### src/rtl/apb_pkg.sv
// Shared APB definitions: completer FSM states, data width and response codes.
// The AHB-to-APB bridge imports the same package.
// Optional build macro used across this slice: APB_PSTRB_EN (byte-lane write strobes).
package apb_pkg;

    localparam int APB_DATA_W = 32;

    // slvErr encodings
    localparam logic RESP_OKAY = 1'b0;
    localparam logic RESP_ERR  = 1'b1;

    typedef enum logic [1:0] {
        IDLE   = 2'd0,
        WAIT   = 2'd1,
        ACCESS = 2'd2
    } state_t;

    // Width of the register index field; never below 1 so one-register banks still decode.
    function automatic int apb_idx_w(input int n);
        return (n > 1) ? $clog2(n) : 1;
    endfunction

endpackage

### src/rtl/apb_reg_completer_if.sv
// APB completer-side bus bundle. Build macro APB_PSTRB_EN adds the strb lanes.
//
// Handshake: the requester raises sel with enable=0 for one setup cycle, then
// raises enable and holds addr/write/wData (and strb) stable. The transfer
// completes on the rising edge where sel & enable & ready are all 1; rData and
// slvErr are meaningful only in that cycle and read as 0 otherwise.
interface apb_reg_completer_if;
    import apb_pkg::*;

    logic                  sel;
    logic                  enable;
    logic                  write;
    logic [APB_DATA_W-1:0] addr;
    logic [APB_DATA_W-1:0] wData;
    logic [APB_DATA_W-1:0] rData;
    logic                  ready;
    logic                  slvErr;
`ifdef APB_PSTRB_EN
    logic [3:0]            strb;
`endif

    modport master (
`ifdef APB_PSTRB_EN
        output strb,
`endif
        output sel, enable, addr, write, wData,
        input  rData, ready, slvErr
    );

    modport slave (
`ifdef APB_PSTRB_EN
        input  strb,
`endif
        input  sel, enable, addr, write, wData,
        output rData, ready, slvErr
    );

endinterface

### src/rtl/apb_reg_bank.sv
// Register storage for the APB completer: address/error decode, read mux with
// hardware status slots for read-only registers, and byte-lane write merge.
// The strb input is always present here; the top ties it to all-ones unless
// APB_PSTRB_EN is defined.
module apb_reg_bank
    import apb_pkg::*;
#(
    parameter int                 NUM_REGS = 8,
    parameter logic [NUM_REGS-1:0] RO_MASK = '0,
    parameter int                 FLD_W    = apb_idx_w(NUM_REGS) + 1
) (
    input  logic                           clk,
    input  logic                           reset,
    // setup-phase decode
    input  logic [FLD_W+1:0]               dec_addr,
    input  logic                           dec_write,
    output logic [FLD_W-1:0]               dec_idx,
    output logic                           dec_err,
    // access-phase port, driven from the completer's latched transfer
    input  logic [FLD_W-1:0]               acc_idx,
    input  logic                           we,
    input  logic [APB_DATA_W-1:0]          wdata,
    input  logic [3:0]                     strb,
    output logic [APB_DATA_W-1:0]          rdata,
    // hardware side
    input  logic [APB_DATA_W*NUM_REGS-1:0] hw_in,
    output logic [APB_DATA_W*NUM_REGS-1:0] reg_out
);

    logic [APB_DATA_W-1:0] regs [NUM_REGS];

    // Decode one bit above the register field so the address just past the
    // bank reports an error instead of aliasing onto register 0.
    always_comb begin
        dec_idx = dec_addr[FLD_W+1:2];
        dec_err = 1'b0;
        if (dec_addr[1:0] != 2'b00) begin
            dec_err = 1'b1;
        end
        if (int'(dec_idx) >= NUM_REGS) begin
            dec_err = 1'b1;
        end
        for (int i = 0; i < NUM_REGS; i++) begin
            if (int'(dec_idx) == i && dec_write && RO_MASK[i]) begin
                dec_err = 1'b1;
            end
        end
    end

    // Storage with per-lane write merge; read-only slots are never written.
    always_ff @(posedge clk or posedge reset) begin
        if (reset) begin
            for (int i = 0; i < NUM_REGS; i++) begin
                regs[i] <= '0;
            end
        end else if (we) begin
            for (int i = 0; i < NUM_REGS; i++) begin
                if (int'(acc_idx) == i && !RO_MASK[i]) begin
                    for (int k = 0; k < 4; k++) begin
                        if (strb[k]) begin
                            regs[i][8*k +: 8] <= wdata[8*k +: 8];
                        end
                    end
                end
            end
        end
    end

    // Read mux: RO slots return the live hardware status word.
    always_comb begin
        rdata = '0;
        for (int i = 0; i < NUM_REGS; i++) begin
            if (int'(acc_idx) == i) begin
                rdata = RO_MASK[i] ? hw_in[APB_DATA_W*i +: APB_DATA_W] : regs[i];
            end
        end
    end

    // Register contents toward hardware; RO slots have no storage to expose.
    always_comb begin
        reg_out = '0;
        for (int i = 0; i < NUM_REGS; i++) begin
            reg_out[APB_DATA_W*i +: APB_DATA_W] = RO_MASK[i] ? '0 : regs[i];
        end
    end

endmodule

### src/rtl/apb_reg_completer.sv
// APB completer: register bank behind a fixed wait-state access phase.
// Transfer parameters and the error verdict are captured at setup; ready is
// decoded from the ACCESS state and writes commit on the completion edge.
// Build macro APB_PSTRB_EN adds the byte-lane strobe input on the bus.
module apb_reg_completer
    import apb_pkg::*;
#(
    parameter int                  NUM_REGS    = 8,
    parameter int                  WAIT_STATES = 1,
    parameter logic [NUM_REGS-1:0] RO_MASK     = '0
) (
    input  logic                           clk,
    input  logic                           reset,
    apb_reg_completer_if.slave             bus,
    input  logic [APB_DATA_W*NUM_REGS-1:0] hwIn,
    output logic [APB_DATA_W*NUM_REGS-1:0] regOut,
    output state_t                         dbg_state
);

    localparam int         FLD_W     = apb_idx_w(NUM_REGS) + 1;
    localparam logic [3:0] WAIT_LOAD = 4'(WAIT_STATES);

    state_t                state;
    logic [3:0]            wait_cnt;
    logic [FLD_W-1:0]      idx_q;
    logic                  wr_q;
    logic                  err_q;
    logic [APB_DATA_W-1:0] wdata_q;
    logic [3:0]            strb_q;

    logic [FLD_W-1:0]      dec_idx;
    logic                  dec_err;
    logic [APB_DATA_W-1:0] bank_rdata;
    logic [3:0]            strb_in;
    logic                  setup;
    logic                  commit;
    logic                  unused_addr;

`ifdef APB_PSTRB_EN
    assign strb_in = bus.strb;
`else
    assign strb_in = 4'hF;
`endif

    // Upper address bits are outside the decoded window.
    assign unused_addr = &{1'b0, bus.addr[APB_DATA_W-1:FLD_W+2]};

    assign setup  = bus.sel & ~bus.enable;
    assign commit = (state == ACCESS) & bus.sel & bus.enable & wr_q & ~err_q;

    // Transfer FSM: capture at setup, count wait states, complete in ACCESS.
    always_ff @(posedge clk or posedge reset) begin
        if (reset) begin
            state    <= IDLE;
            wait_cnt <= '0;
            idx_q    <= '0;
            wr_q     <= 1'b0;
            err_q    <= 1'b0;
            wdata_q  <= '0;
            strb_q   <= '0;
        end else begin
            case (state)
                IDLE: begin
                    // enable without a preceding setup cycle is not a transfer
                    if (setup) begin
                        idx_q    <= dec_idx;
                        wr_q     <= bus.write;
                        wdata_q  <= bus.wData;
                        strb_q   <= strb_in;
                        err_q    <= dec_err;
                        wait_cnt <= WAIT_LOAD;
                        state    <= (WAIT_STATES == 0) ? ACCESS : WAIT;
                    end
                end
                WAIT: begin
                    if (!bus.sel) begin
                        wait_cnt <= '0;
                        state    <= IDLE;
                    end else if (bus.enable) begin
                        wait_cnt <= wait_cnt - 4'd1;
                        if (wait_cnt <= 4'd1) begin
                            state <= ACCESS;
                        end
                    end
                end
                ACCESS: begin
                    if (!bus.sel || bus.enable) begin
                        state <= IDLE;
                    end
                end
                default: state <= IDLE;
            endcase
        end
    end

    assign bus.ready  = (state == ACCESS);
    assign bus.slvErr = (bus.ready && err_q) ? RESP_ERR : RESP_OKAY;
    assign bus.rData  = (bus.ready && !wr_q && !err_q) ? bank_rdata : '0;
    assign dbg_state  = state;

    apb_reg_bank #(
        .NUM_REGS (NUM_REGS),
        .RO_MASK  (RO_MASK),
        .FLD_W    (FLD_W)
    ) u_bank (
        .clk       (clk),
        .reset     (reset),
        .dec_addr  (bus.addr[FLD_W+1:0]),
        .dec_write (bus.write),
        .dec_idx   (dec_idx),
        .dec_err   (dec_err),
        .acc_idx   (idx_q),
        .we        (commit),
        .wdata     (wdata_q),
        .strb      (strb_q),
        .rdata     (bank_rdata),
        .hw_in     (hwIn),
        .reg_out   (regOut)
    );

endmodule

### src/flat_wrapper.sv
// flat-port wrapper written by rule: the top's interface ports become plain ports
module apb_reg_completer_flat import apb_pkg::*;
#(
    parameter int                  NUM_REGS    = 8,
    parameter int                  WAIT_STATES = 1,
    parameter logic [NUM_REGS-1:0] RO_MASK     = '0
)
  (clk, reset, hwIn, regOut, dbg_state, bus_sel, bus_enable, bus_addr, bus_write, bus_wData, bus_rData, bus_ready, bus_slvErr);
  apb_reg_completer_if bus_i ();
  input  logic clk;
  input  logic reset;
  input  logic [APB_DATA_W*NUM_REGS-1:0] hwIn;
  output logic [APB_DATA_W*NUM_REGS-1:0] regOut;
  output state_t dbg_state;
  input wire logic [$bits(bus_i.sel)-1:0] bus_sel;
  input wire logic [$bits(bus_i.enable)-1:0] bus_enable;
  input wire logic [$bits(bus_i.addr)-1:0] bus_addr;
  input wire logic [$bits(bus_i.write)-1:0] bus_write;
  input wire logic [$bits(bus_i.wData)-1:0] bus_wData;
  output wire logic [$bits(bus_i.rData)-1:0] bus_rData;
  output wire logic [$bits(bus_i.ready)-1:0] bus_ready;
  output wire logic [$bits(bus_i.slvErr)-1:0] bus_slvErr;
  assign bus_i.sel = bus_sel;
  assign bus_i.enable = bus_enable;
  assign bus_i.addr = bus_addr;
  assign bus_i.write = bus_write;
  assign bus_i.wData = bus_wData;
  assign bus_rData = bus_i.rData;
  assign bus_ready = bus_i.ready;
  assign bus_slvErr = bus_i.slvErr;
  apb_reg_completer #(.NUM_REGS(NUM_REGS), .WAIT_STATES(WAIT_STATES), .RO_MASK(RO_MASK)) u_core (.clk(clk), .reset(reset), .bus(bus_i), .hwIn(hwIn), .regOut(regOut), .dbg_state(dbg_state));
endmodule
### config.mk
export PLATFORM = ihp-sg13g2
export DESIGN_NAME = apb_reg_completer_flat
export DESIGN_NICKNAME = d
export VERILOG_FILES = /design/src/rtl/apb_pkg.sv /design/src/rtl/apb_reg_completer_if.sv /design/src/rtl/apb_reg_bank.sv /design/src/rtl/apb_reg_completer.sv /design/src/flat_wrapper.sv
export SDC_FILE = /design/constraint.sdc
export NUM_CORES = 1
export LEC_CHECK = 0
export BUFFER_PORTS_ARGS = -buffer_cell sg13g2_buf_2
export CORE_MARGIN = 20
export CORE_UTILIZATION = 45
export CTS_BUF_LIST = sg13g2_buf_16
export CTS_CLUSTER_DIAMETER = 200
export DETAILED_ROUTE_END_ITERATION = 10
export PLACE_DENSITY_LB_ADDON = 0.1
export SYNTH_ARGS = -nofsm -noshare
export SYNTH_HDL_FRONTEND = slang
export SYNTH_SLANG_ARGS = --single-unit
### constraint.sdc
create_clock -name clk -period 14.8 [get_ports clk]
set_clock_uncertainty 0.1 [all_clocks]
set_input_delay 0.74 -clock clk [delete_from_list [all_inputs] [get_ports clk]]
set_output_delay 0.74 -clock clk [all_outputs]
set_load 0.03 [all_outputs]
# After elaboration in Yosys (flattened, before gate mapping)
# Cells that the tools add are included.
word_totals:
  reg_bits: 301
  in_bits: 325
  out_inout_bits: 292
  word_cells: 130
classes:
  add_sub_neg: 1
  magnitude_cmp: 2
  n_eq_ne: 13
  n_mux: 22
  bitwise: 7
  n_reduce_logical: 46
op_table:
  columns: ["operator", "n"]
  rows:
  - ["$mux 32", 9]
  - ["$reduce_and 3->1", 33]
  - ["$eq 4x4->1 const B", 4]
  - ["$mux 4", 3]
  - ["$mux 2", 5]
  - ["$eq 4x3->1 const B", 2]
  - ["$pmux 4 s2", 1]
  - ["$pmux 2 s3", 1]
  - ["$and 1x1->1", 5]
  - ["$eq 4x2->1 const B", 1]
  - ["$ge 4x4->1 const B", 1]
  - ["$le 4x1->1 const B", 1]
  - ["$logic_not 4->1", 1]
  - ["$reduce_and 4->1", 1]
  - ["$reduce_bool 2->1", 2]
  - ["$sub 4x1->4 const B", 1]
  - ["$logic_and 1x1->1", 3]
  - ["$logic_not 1->1", 3]
  - ["$mux 1", 3]
  - ["$ne 3x2->1 const B", 1]
  - ["$ne 3x3->1 const B", 1]
  - ["$eq 2x1->1 const B", 1]
  - ["$eq 2x2->1 const B", 1]
  - ["$logic_not 2->1", 1]
  - ["5 further kinds", 6]

# Depth between registers and ports, before layout
# Gate-level depths: netlist (run 1).
logic_depth:
  ltp_word: 10
  ltp_mapped: 8
  ltp_nobuf: 4

# Modules after synthesis
# Synthesis (run 1) repeated with hierarchy kept, for this count alone.
hier_totals:
  hier_cells: 1089
  hier_area_um2: 25774.3
by_module_without_submodules:
  columns: ["module", "n_inst", "cells_per_inst", "area_per_inst_um2", "seq_area_each_um2"]
  rows:
  - ["apb_reg_bank", 1, 925, 21996.7, 12541.1]
  - ["apb_reg_completer", 1, 164, 3777.5, 2204.5]

# Worst setup path before layout (run 1)
# No wires, ideal clock.
synth_timing:
  kind: "reg-to-output"
  from: "register u_core.idx_q[0]"
  to: "output bus_rData[24]"
  arrival_time_ns: 1.121
  required_ns: 13.960
  path_slack_ns: 12.839
  path_stages_with_launch: 9
  n_path_buf: 4
  path_cell_list: "dfrbpq_1 > buf_4 > buf_8 > buf_2 > buf_1 > nand4_1 > o21ai_1 > a22oi_1 > a21oi_1"
synth_between:
  elab_chain_len: 10
  word_cells_on_any_way: 17
  cone_classes: "eq/ne: 7; mux: 9; reduce/logical: 1"
synth_lines:
  columns: ["element", "line", "text"]
  rows:
  - ["start, declared", "apb_reg_completer.sv:25", "logic [FLD_W-1:0] idx_q;"]
  - ["start signal, assigned", "apb_reg_completer.sv:66", "idx_q <= dec_idx;"]
  - ["$logic_not 4->1", "apb_reg_bank.sv:73", "if (int'(acc_idx) == i) begin"]
  - ["$mux 32 (7 in series)", "apb_reg_bank.sv:73", null]
  - ["$mux 32 *", "apb_reg_bank.sv:73", null]
  - ["$mux 32 *", "apb_reg_completer.sv:98", "assign bus.rData = (bus.ready && !wr_q && !err_q) ? bank_rdata : '0;"]
  - ["end, declared", "flat_wrapper.sv:20", "output wire logic [$bits(bus_i.rData)-1:0] bus_rData;"]
# Mark *: on every way between the ends. The rest lies on a longest branch, timed or not.

# Worst setup path after layout (run 1)
layout_timing:
  from: "register u_core.idx_q[2]"
  to: "output bus_rData[26]"
# The elaborated chain is that of the path after synthesis.

==> results.txt, run 1 <==
sg13g2_dfrbpq_1 takes more of the synthesized area than any other cell. The post-detailed-route DRC marker count is 0. At the end of routability-driven placement, the weighted congestion stood at approximately 0.58. The critical path is of the reg -> out type. The area growth from synthesis to layout is 18.5%. The total via count in the routed design is between 10000 and 15000. The number of H-tree branching levels came out at 3.

The actual transition at the worst max-transition pin is 0.788 ns. The endpoint arrival time on the critical path is 2.45 ns. Summing all multi-input logic gate instances after layout gives 9770 um^2. The critical path goes through buf_1 > buf_1 > buf_1 > buf_1 > buf_1 > buf_1 > mux2_1 > a221oi_1 > a21oi_1 > buf_2. After synthesis, the cell types taking the most area are sg13g2_dfrbpq_1, sg13g2_mux2_1, sg13g2_buf_8.

The count of unique library cells instantiated by Yosys is 30. In this run the static leakage power is 1.87 uW. The number of antenna violations at the first check in global routing is 0.

The sequential cell area in the final layout came out at 14700 um^2. The total number of nets in the final design came out at 1900. The post-route antenna net violation count is 0. The relative slew slack is 68.6%. The first-pass iteration count of the detailed router is 4. Setup repair after global routing left no endpoint under its margin. The synthesized netlist cell count came out at between 1000 and 1500. The quantity of gates resized following cts is 0. Detailed placement finished with a half-perimeter wire length of roughly 58000 um. STA classifies the critical path startpoint as a flip-flop. In this run, the number of DRC markers left after iteration 0 of detailed routing was between 400 and 500. The slowest stage of the critical path belongs to the cell sg13g2_dfrbpq_1. Setup violations remaining at the end of the flow were counted as 0.

The commonest cells after synthesis are sg13g2_mux2_1, sg13g2_dfrbpq_1, sg13g2_a21oi_1. The buffers inserted during post-CTS setup optimization came out at 0. The number of endpoints with negative hold slack in the final report came out at 0. The sequential share of the synthesized area is a little under three fifths.

The insertion delay to the later sink of the worst-skew pair came out at 0.27 ns. The number of buffer cells added on primary ports came out at approximately 330. The maximum buffer depth of the clock tree came out at 3. The number of synthesized register bits is 301. The completed layout was analyzed and its total power is ~2100 uW.

The number of clock sinks seen by CTS came out at ~300. The top cell type's share of synthesized area is a little under three fifths. In the synthesized netlist the dominant register cell turns out to be sg13g2_dfrbpq_1. The mean number of vias per cell came out at ~6.5.

The cell at the root of the clock tree is sg13g2_buf_16. The fraction of the cycle the final worst path needs came out at ~22%. The wire length per cell after detailed routing came out at approximately 47 um. The total global routing track utilization is a little under an eighth. The number of global-route vias before repair is roughly 11000.

The placeable core region came out at between 50000 and 60000 um^2. Among the stages of the critical path, the cell type that occurs most often is sg13g2_buf_1. The type of the tightest min-delay check is reg -> reg. The fraction of final layout cells sized beyond drive strength 1 came out at between 20% and 30%.

In this design, the largest share of critical-path delay is due to buffers and inverters. The minimum clock period came out at ~3.3 ns. The aggregate global routing overflow is 0. The number of buffers added to fix hold violations after cts is 0. The first-pass GRT wire length is around 100000 um.

The number of clock buffers added by TritonCTS is 47. For this run, the number of Yosys warnings is 1. The achievable frequency came out at a little over 300 MHz. For this floorplan the total number of well-tap instances is 0.

The flow ran to the end, and the final reports show no timing, DRC or antenna violations. The number of standard-cell rows in the floorplan came out at 63. After the flow finishes, the layout carries non-filler instances totaling around 1600.

The overall routed net length is 73500 um. Entering global routing, the biggest net connects 9 pins. The endpoint type of the worst setup path is an output pin. Power spread over the standard cell area amounts to between 60 and 70 nW/um^2. TritonCTS built the clock tree. The number of violations of the max-capacitance limit came out at 0. The post-synth net total is approximately 1500. The boundary pin count is between 600 and 700. The number of max-slew violations in the final report is 0. Setup total negative slack on the finished layout was measured at 0 ns. The die width came out at 282 um. The clock slew seen by the registers of the worst setup and hold paths is 0.02 ns. The endpoint required time on the critical path is between 10 and 15 ns.

The worst supply voltage drop on vdd is 1.28 mV. Among all cell types in the netlist, the one instantiated most often is sg13g2_mux2_1. The number of inserted diodes is 0.

The summed instance area of the synthesized netlist is between 20000 and 30000 um^2. The number of buffers and inverters on the critical path is 7. The overall die area came out at between 70000 and 80000 um^2.

Counting the fill cells in the layout gives between 3000 and 4000. The number of max-fanout violations in the final report is 0. The delay of the slowest cell on the worst path is 0.26 ns. The initial standard-cell utilization of the core came out at ~46%. The mean instance size in the synthesized netlist is between 20 and 25 um^2. The vertical die dimension came out at between 200 and 300 um. Along the worst path, the maximum fanout reaches 8. The number of placed cells counting well taps is ~1500.
==> final timing paths <==
check | to | cells after the start | from | slack [ns]
max in group asynchronous | u_core.u_bank.reg_out[104] | 10 | reset | 12.02
worst min register to register | u_core.strb_q[0] | 1 | u_core.strb_q[0] | 0.19
worst max-delay path | bus_rData[26] | 10 | u_core.idx_q[2] | 11.51
min in group asynchronous | u_core.u_bank.reg_out[146] | 2 | reset | 0.66
worst max register to register | u_core.u_bank.reg_out[10] | 8 | u_core.idx_q[3] | 12.24
worst min-delay path | u_core.strb_q[0] | 1 | u_core.strb_q[0] | 0.19
==> cell families after synthesis <==
kind of cell | count (synthesis) | synth area share (%)
flops | 301 | 55.9
simple gates | 173 | 6.69
compound gates | 158 | 6.26
mux | 349 | 24.1
buf+inv | 156 | 7.05
==> per-layer routing <==
metal / vias up / part of all wire, % / GRT usage [%] / wire length, um
Metal5: - / 0.023 / 0 / 17
Metal4: 4 / 2.0 / 0.210 / 1480
Metal1: 5174 / - / - / -
Metal3: 188 / 53 / 22.1 / 38700
Metal2: 4947 / 45 / 24.8 / 33300
==> layout make-up <==
type	instances	area share [%]
Sequential cell	301	47.2
Clock inverter	1	0.0348
Clock buffer	49	7.11
Inverter	38	0.662
Timing Repair Buffer	507	13.7
Multi-Input combinational cell	680	31.3
==> registers in the layout, indices dropped and copies added (netlist names) <==
| register | cells |
|---|---|
| u_core.u_bank.reg_out | 256 |
| u_core.wdata_q | 32 |
| u_core.idx_q | 4 |
| u_core.wait_cnt | 4 |
| u_core.dbg_state | 2 |
| u_core.err_q | 1 |
| u_core.strb_q | 1 |
| u_core.wr_q | 1 |
==> through the flow <==
step | worst slack (ns) | hold WS (ns) | area [um^2] | utilization [%]
after global routing | 11.27 | 0.202 | 31200 | 54.2
after CTS | 11.48 | 0.187 | 31200 | 54.2
after global placement | 11.71 | 0.176 | 29000 | 50.3
after detailed placement | 11.70 | 0.180 | 29000 | 50.3
after floorplan | 8.68 | 0.163 | 26400 | -
final | 11.51 | 0.191 | 31200 | 54.2
==> report_power, final <==
group          switching (uW)  total (uW)  internal [uW]
Combinational             124         188           63.2
Sequential               15.3        1150           1130
Clock                     248         731            482
==> placed cells by master, fill, tap and decap left out, types with 5 or more instances in the layout <==
master,instances
sg13g2_or2_1,6
sg13g2_a221oi_1,22
sg13g2_nor2_1,15
sg13g2_and3_1,5
sg13g2_buf_16,49
sg13g2_a22oi_1,39
sg13g2_nand3_1,26
sg13g2_o21ai_1,38
sg13g2_and2_1,9
sg13g2_nand2_2,8
sg13g2_dfrbpq_1,301
sg13g2_a21oi_1,51
sg13g2_nand3b_1,44
sg13g2_buf_2,334
sg13g2_a21o_1,8
sg13g2_inv_1,38
sg13g2_nand2b_1,24
sg13g2_nor2b_1,18
sg13g2_nand2_1,8
sg13g2_buf_1,173
sg13g2_mux2_1,348
Note: power is estimated with default switching activity, not from simulation.
==> run 2: changes to the inputs <==
clock period = 3.3 ns   (was 14.8 ns; I/O delays follow)
==> run 2 against run 1 <==
Compared with the run above:
- core utilization up 1.3 points
- non-clock buffer count up 51
- sequential share of layout area down 1.1 points
- worst setup slack worse by 11 ns
- count of clock-buffer cells in the layout unchanged
- critical path depth down 3
- largest power group unchanged
- critical endpoint is now bus_rData[11]
- sequential power rose to 4.5 times the previous value
- largest cell class unchanged
==> results.txt, run 2 (synthesis results as in run 1) <==
Result of the run: finished, final reports clean (unchanged). The kind of launch point of the worst setup path is a flip-flop (unchanged). The worst setup slack before clock tree synthesis is 1.03 ns (was 11.70 ns). The wire length per cell after detailed routing came out at 45.7 um (was 46.6 um). The maximum buffer depth of the clock tree came to 3 (unchanged). The most common cell after layout, fill and taps aside was sg13g2_mux2_1 (unchanged). The mean number of vias per cell is 6.49 (was 6.54).

The cell at the root of the clock tree is sg13g2_buf_16 (unchanged). The endpoint arrival time on the critical path is 2.28 ns (was 2.45 ns). The overall die area is 79600 um^2 (unchanged). The count of inserted tapcells is 0 (unchanged). The area growth from synthesis to layout came to 21.3% (was 18.5%). The number of buffers created by CTS was 47 (unchanged).

The routability-driven placement congestion ratio is 0.582 (was 0.578). The number of antenna violations at the first check in global routing came out at 0 (unchanged). The total number of nets in the final design is 1951 (was 1900). The largest net degree at the start of global routing is 9 (unchanged). The total setup violations reported at the end of the flow came out at 0 (unchanged).

The number of violations of the max-capacitance limit is 0 (unchanged). The first-pass iteration count of the detailed router came out at 4 (unchanged). The vertical die dimension is 282 um (unchanged). The overall routed net length came to 74300 um (was 73500 um). The die width came out at 282 um (unchanged). The worst supply voltage drop on vdd is 4.29 mV (was 1.28 mV). The total global routing track utilization is 12.0% (was 11.7%). The relative slew slack was 71.1% (was 68.6%). The number of DRC markers after the initial detailed-route iteration came to 542 (was 403). The final setup TNS is 0 ns (unchanged). The number of max-fanout violations in the final report is 0 (unchanged). The flip-flop count of the largest register after layout is 256 (unchanged).

The insertion delay to the later sink of the worst-skew pair is 0.27 ns (about the same). The type of the tightest min-delay check is in -> reg (was reg -> reg). The post-detailed-route DRC marker count was 0 (unchanged). The number of global-route vias before repair was 11413 (was 11052).

The total power density per cell area is 291 nW/um^2 (was 66.1 nW/um^2). The number of max-slew violations in the final report is 0 (unchanged). The fraction of final layout cells sized beyond drive strength 1 came out at 24.7% (was 25.1%). The boundary pin count is 617 (unchanged). The aggregate global routing overflow came out at 0 (unchanged). The number of H-tree branching levels was 3 (unchanged). The number of buffer cells added on primary ports came out at 334 (unchanged). The minimum clock period came out at ~2.5 ns. The post-route antenna net violation count is 0 (unchanged).

The total via count in the routed design is 10560 (was 10313). The endpoint required time on the critical path came out at 3.03 ns (was 13.96 ns). The actual transition at the worst max-transition pin is 0.723 ns (was 0.788 ns). The highest fanout seen on the critical path is 8 (unchanged). The category of the most critical setup path is reg -> out (unchanged).

The TritonCTS clock tree is done (unchanged). For this run, the top clock speed supported by timing is 392 MHz. The clock slew seen by the registers of the worst setup and hold paths is 0.02 ns (about the same). The initial standard-cell utilization of the core came out at 45.8% (unchanged). The number of standard-cell rows in the floorplan came out at 63 (unchanged). The placeable core region is 57600 um^2 (unchanged).

The fraction of the cycle the final worst path needs is ~77%. RSZ-0062 raised after global routing: false (unchanged). The first-pass GRT wire length is 104000 um (was 101000 um).

The reported leakage power is 1.84 uW (was 1.87 uW). The number of endpoints with negative hold slack in the final report came out at 0 (unchanged). The number of inserted diodes came out at 0 (unchanged).

The endpoint type of the worst setup path is an output pin (unchanged). The setup slack after layout came out at 0.751 ns (was 11.51 ns). The number of clock sinks seen by CTS was 301 (unchanged). The final HPWL from detailed placement was 58400 um (was 58200 um). Most frequent cells in the layout: sg13g2_mux2_1, sg13g2_buf_2, sg13g2_dfrbpq_1, sg13g2_buf_1, sg13g2_a21oi_1 (unchanged).
## run 2: cell types whose count changed in the layout (fill, tap and decap cells not counted)
cell,change
sg13g2_dlygate4sd3_1,+39
sg13g2_inv_1,-1
sg13g2_buf_2,+5
sg13g2_inv_2,+1
sg13g2_buf_4,+1
sg13g2_buf_1,+6
## run 2: stage by stage
stage / hold WS [ns] / std cells / area (um^2) / utilization [%] / total power [uW]
after floorplan: 0.163 / 1137 / 26400 / - / 5790
after global placement: 0.189 / 1538 / 29100 / 50.5 / 6020
after detailed placement: 0.192 / 1538 / 29100 / 50.5 / 6020
after CTS: 0.00305 / 1627 / 32000 / 55.5 / 9290
after global routing: 0.000392 / 1627 / 32000 / 55.5 / 9490
final: 0.0312 / 1627 / 32000 / 55.5 / 9290
## run 2: routing by layer
metal | vias to the layer above | share of wire [%] | GRT usage [%] | routed length [um]
Metal1 | 5279 | - | - | -
Metal2 | 5108 | 46 | 25.6 | 34000
Metal3 | 173 | 52 | 22.1 | 38700
Metal4 | 0 | 2.1 | 0.355 | 1580
Metal5 | - | 0 | 0 | 0
## run 2: what timing repair did
action | in CTS | in global routing
setup buffers | 0 | 0
gates resized for setup | 0 | 0
hold buffers | 39 | 0
hold endpoints to repair | 39 | 0
## run 2: worst max-delay path: stages (launching register included)
cell and delay, ns:
sg13g2_dfrbpq_1 0.27, sg13g2_buf_1 0.19, sg13g2_buf_1 0.16, sg13g2_nand2b_1 0.25, sg13g2_nor2_1 0.63, sg13g2_a221oi_1 0.20
sg13g2_a21oi_1 0.16, sg13g2_buf_2 0.15
## run 2: final timing paths
check | start | end | slack (ns) | depth (start not counted)
max in group asynchronous | reset | u_core.wdata_q[13] | 2.05 | 6
min | bus_wData[7] | u_core.wdata_q[7] | 0.03 | 2
min reg2reg | u_core.strb_q[0] | u_core.strb_q[0] | 0.19 | 1
max | u_core.idx_q[3] | bus_rData[11] | 0.75 | 7
min in group asynchronous | reset | u_core.wdata_q[10] | 0.26 | 3
max reg2reg | u_core.dbg_state[0] | u_core.u_bank.reg_out[248] | 1.20 | 6
## run 2: report_power, final
| part | switching, uW | internal (uW) | total [uW] |
|---|---|---|---|
| Sequential | 68.3 | 5080 | 5140 |
| Combinational | 561 | 312 | 873 |
| Clock | 1110 | 2160 | 3270 |
## run 2: cell type report
cell class	count	area [um^2]
Clock buffer	49	2220
Fill cell	3016	25600
Timing Repair Buffer	558	5030
Inverter	38	209
Multi-Input combinational cell	680	9770
Clock inverter	1	10.9
Sequential cell	301	14700
==> run 3: changes to the inputs <==
clock period = 2.51 ns   (was 3.3 ns; I/O delays follow)
==> run 3 against run 2 <==
Compared with the run above:
- non-clock buffer count is 16 higher
- cell area increased by 0.57%
- total power rose by 32%
- worst setup slack got worse by 0.50 ns
- sequential cell count did not move
- core utilization increased by 0.31 points
- worst hold slack improved by 0.022 ns
- sequential share of layout area decreased by 0.26 points
- cell count up 0.98%
- critical endpoint is now bus_rData[10]
- highest routed layer is now Metal5
==> results.txt, run 3 (synthesis results as in run 1) <==
The clock network power share came out at 35.1% (was 35.2%). Crit-path cells: buf_1 > buf_1 > buf_1 > buf_1 > nand3b_1 > o21ai_1 > a22oi_1 > a21oi_1 > buf_2 (was buf_1 > buf_1 > nand2b_1 > nor2_1 > a221oi_1 > a21oi_1 > buf_2). The total via count in the routed design was 10733 (was 10560).

The final setup TNS is 0 ns (unchanged). The type of the tightest min-delay check is in -> reg (unchanged). The maximum buffer depth of the clock tree was 3 (unchanged). The most common cell after layout, fill and taps aside is sg13g2_buf_2 (was sg13g2_mux2_1). The minimum clock period came out at about 2.3 ns.

The last element of the critical path is bus_rData[10] (was bus_rData[11]). The global routing usage on Metal3 is 21.7% (was 22.1%). Most frequent cells in the layout: sg13g2_buf_2, sg13g2_mux2_1, sg13g2_dfrbpq_1, sg13g2_buf_1, sg13g2_a21oi_1 (was sg13g2_mux2_1, sg13g2_buf_2, sg13g2_dfrbpq_1, sg13g2_buf_1, sg13g2_a21oi_1). The number of buffers created by CTS is 47 (unchanged). RSZ-0062 raised after global routing: false (unchanged).

The net switching component of the power came out at 2280 uW (was 1740 uW). The overall routed net length is 74500 um (was 74300 um). The post-route antenna net violation count came out at 0 (unchanged). The fraction of final layout cells sized beyond drive strength 1 was 25.4% (was 24.7%).

The number of H-tree branching levels is 3 (unchanged). The endpoint required time on the critical path is 2.28 ns (was 3.03 ns). The most numerous cell on the critical path is sg13g2_buf_1 (unchanged). The mean number of vias per cell is 6.53 (was 6.49). The largest net degree at the start of global routing is 9 (unchanged). The area growth from synthesis to layout came out at 22.0% (was 21.3%). The launching instance or port of the critical path is u_core.idx_q[0] (was u_core.idx_q[3]). The share of total power consumed by net switching came out at 18.6% (was 18.7%). The quantity of gates resized following cts came out at 0 (unchanged).

The number of DRC markers after the initial detailed-route iteration came out at 544 (was 542). The flip-flop count of the largest register after layout is 256 (unchanged). The startpoint of the lowest-slack register-to-register path is u_core.idx_q[3] (was u_core.dbg_state[0]).

The cell at the root of the clock tree is sg13g2_buf_16 (unchanged). The fraction of power consumed by sequential logic came out at 55.3% (was 55.4%). The most utilized layer in the global route result is Metal2 (unchanged). The number of endpoints with negative hold slack in the final report was 0 (unchanged).

The clock slew seen by the registers of the worst setup and hold paths came out at 0.03 ns (was 0.02 ns). The cell internal power dissipation is 9940 uW (was 7550 uW). The number of global-route vias before repair is 11417 (was 11413). The worst hold margin was 0.0534 ns (was 0.0312 ns). Result of the run: finished, final reports clean (unchanged). The number of clock sinks seen by CTS is 301 (unchanged). The reported leakage power came out at 1.83 uW (was 1.84 uW). The final HPWL from detailed placement is 58800 um (was 58400 um). The actual transition at the worst max-transition pin came out at 0.685 ns (was 0.723 ns). The routability-driven placement congestion ratio is 0.578 (was 0.582). The number of standard-cell rows in the floorplan was 63 (unchanged).

The worst supply voltage drop on vdd came to 11.4 mV (was 4.29 mV). The category of the most critical setup path was reg -> out (unchanged). The aggregate global routing overflow is 0 (unchanged). The boundary pin count came to 617 (unchanged).

The cell with the biggest individual delay on the critical path is sg13g2_buf_1 (was sg13g2_nor2_1). The endpoint arrival time on the critical path is 2.03 ns (was 2.28 ns). The overall die area came to 79600 um^2 (unchanged). The placeable core region came out at 57600 um^2 (unchanged). The fraction of the cycle the final worst path needs is between 80% and 90%. The delay of the slowest cell on the worst path came to 0.27 ns (was 0.63 ns). The first-pass GRT wire length came out at 104000 um (about the same). The achievable frequency is approximately 440 MHz. The placed cell area is 29300 um^2 (was 29100 um^2).

The first-pass iteration count of the detailed router is 4 (unchanged). The design area came out at 32200 um^2 (was 32000 um^2). The global-route track usage on Metal2 came to 26.2% (was 25.6%). The utilization after layout was 55.8% (was 55.5%). The Metal4 layer usage reported by global route came out at 0.00538% (was 0.355%).

The logic gate share of total power is 9.6% (was 9.4%). The total setup violations reported at the end of the flow came out at 0 (unchanged). The vertical die dimension came out at 282 um (unchanged). The total global routing track utilization is 11.9% (was 12.0%).

The count of inserted tapcells is 0 (unchanged). The number of buffer cells added on primary ports came to 334 (unchanged). The fill cell total of the finished layout is 3011 (was 3016). The total power density per cell area came to 380 nW/um^2 (was 291 nW/um^2). The die width came out at 282 um (unchanged). The relative slew slack was 72.7% (was 71.1%).

The post-detailed-route DRC marker count is 0 (unchanged). The number of max-fanout violations in the final report came out at 0 (unchanged). The highest fanout seen on the critical path came out at 8 (unchanged). The number of inserted diodes is 0 (unchanged). The insertion delay to the later sink of the worst-skew pair is 0.27 ns (about the same). The endpoint of the most critical register-to-register path is u_core.u_bank.reg_out[235] (was u_core.u_bank.reg_out[248]). The number of antenna violations at the first check in global routing is 0 (unchanged).

The power consumption is 12200 uW (was 9290 uW). The path depth of the worst reg2reg path came out at 6 (unchanged). The TritonCTS clock tree is done (unchanged).

The number of max-slew violations in the final report was 0 (unchanged). The wire length per cell after detailed routing came out at 45.3 um (was 45.7 um). The worst-case register-to-register setup slack is 0.57 ns (was 1.20 ns).

The number of violations of the max-capacitance limit came to 0 (unchanged). The kind of launch point of the worst setup path is a flip-flop (unchanged). The initial standard-cell utilization of the core came out at 45.8% (unchanged).

The endpoint type of the worst setup path is an output pin (unchanged). The total number of nets in the final design is 1967 (was 1951).
## run 3: cell types whose count changed in the layout (fill, tap and decap cells not counted)
cell / delta
sg13g2_dlygate4sd3_1: +2
sg13g2_inv_2: -1
sg13g2_buf_2: +12
sg13g2_buf_1: -1
sg13g2_inv_4: +1
sg13g2_buf_4: +3
## run 3: worst min-delay path by stage
stage / startpoint / to / slack (ns) / depth (start not counted)
after floorplan: bus_addr[5] / u_core.err_q / 0.14 / 2
after global placement: u_core.strb_q[0] / u_core.strb_q[0] / 0.17 / 1
after detailed placement: u_core.strb_q[0] / u_core.strb_q[0] / 0.18 / 1
after CTS: bus_enable / u_core.dbg_state[0] / 0.02 / 3
after global routing: bus_enable / u_core.dbg_state[0] / 0.05 / 3
final: bus_enable / u_core.dbg_state[0] / 0.05 / 3
## run 3: per-stage QoR
stage	setup WS (ns)	std cells
6_report	0.254	1643
5_1_grt	0.125	1643
4_1_cts	0.256	1643
3_5_place_dp	0.560	1552
3_3_place_gp	0.551	1552
2_1_floorplan	0.764	1137
## run 3: worst max-delay path, delay by kind of cell, from the launching register on
kind | cells | cell delay (ns)
buffers and inverters | 5 | 1.06
AO/OA/AOI/OAI | 3 | 0.33
flip-flops | 1 | 0.24
AND/OR/NAND/NOR | 1 | 0.12
## run 3: area by class of cell
| cell class | count | area (um^2) | area share [%] |
|---|---|---|---|
| multi-input combinational | 680 | 9770 | 30.4 |
| clock inverter | 1 | 10.9 | 0.0338 |
| clock buffer | 49 | 2220 | 6.91 |
| timing repair buffer | 574 | 5200 | 16.2 |
| inverter | 38 | 212 | 0.660 |
| sequential | 301 | 14700 | 45.8 |
## run 3: timing repair
item,4_1_cts,5_1_grt
setup buffers,0,0
hold endpoints to repair,42,0
hold buffers,41,0
## run 3: power groups by stage
stage | Sequential [uW] | Combinational, uW | Clock (uW)
after floorplan | 6780 | 808 | 0
after global placement | 6810 | 1110 | 0
after detailed placement | 6810 | 1130 | 0
after CTS | 6760 | 1170 | 4300
after global routing | 6780 | 1260 | 4470
final | 6760 | 1170 | 4290
## run 3: layer usage
metal / wire length, um / up-vias / share of wire, %
Metal1: - / 5299 / -
Metal2: 34900 / 5205 / 47
Metal3: 38200 / 227 / 51
Metal4: 1360 / 2 / 1.8
Metal5: 4 / - / 0.0054
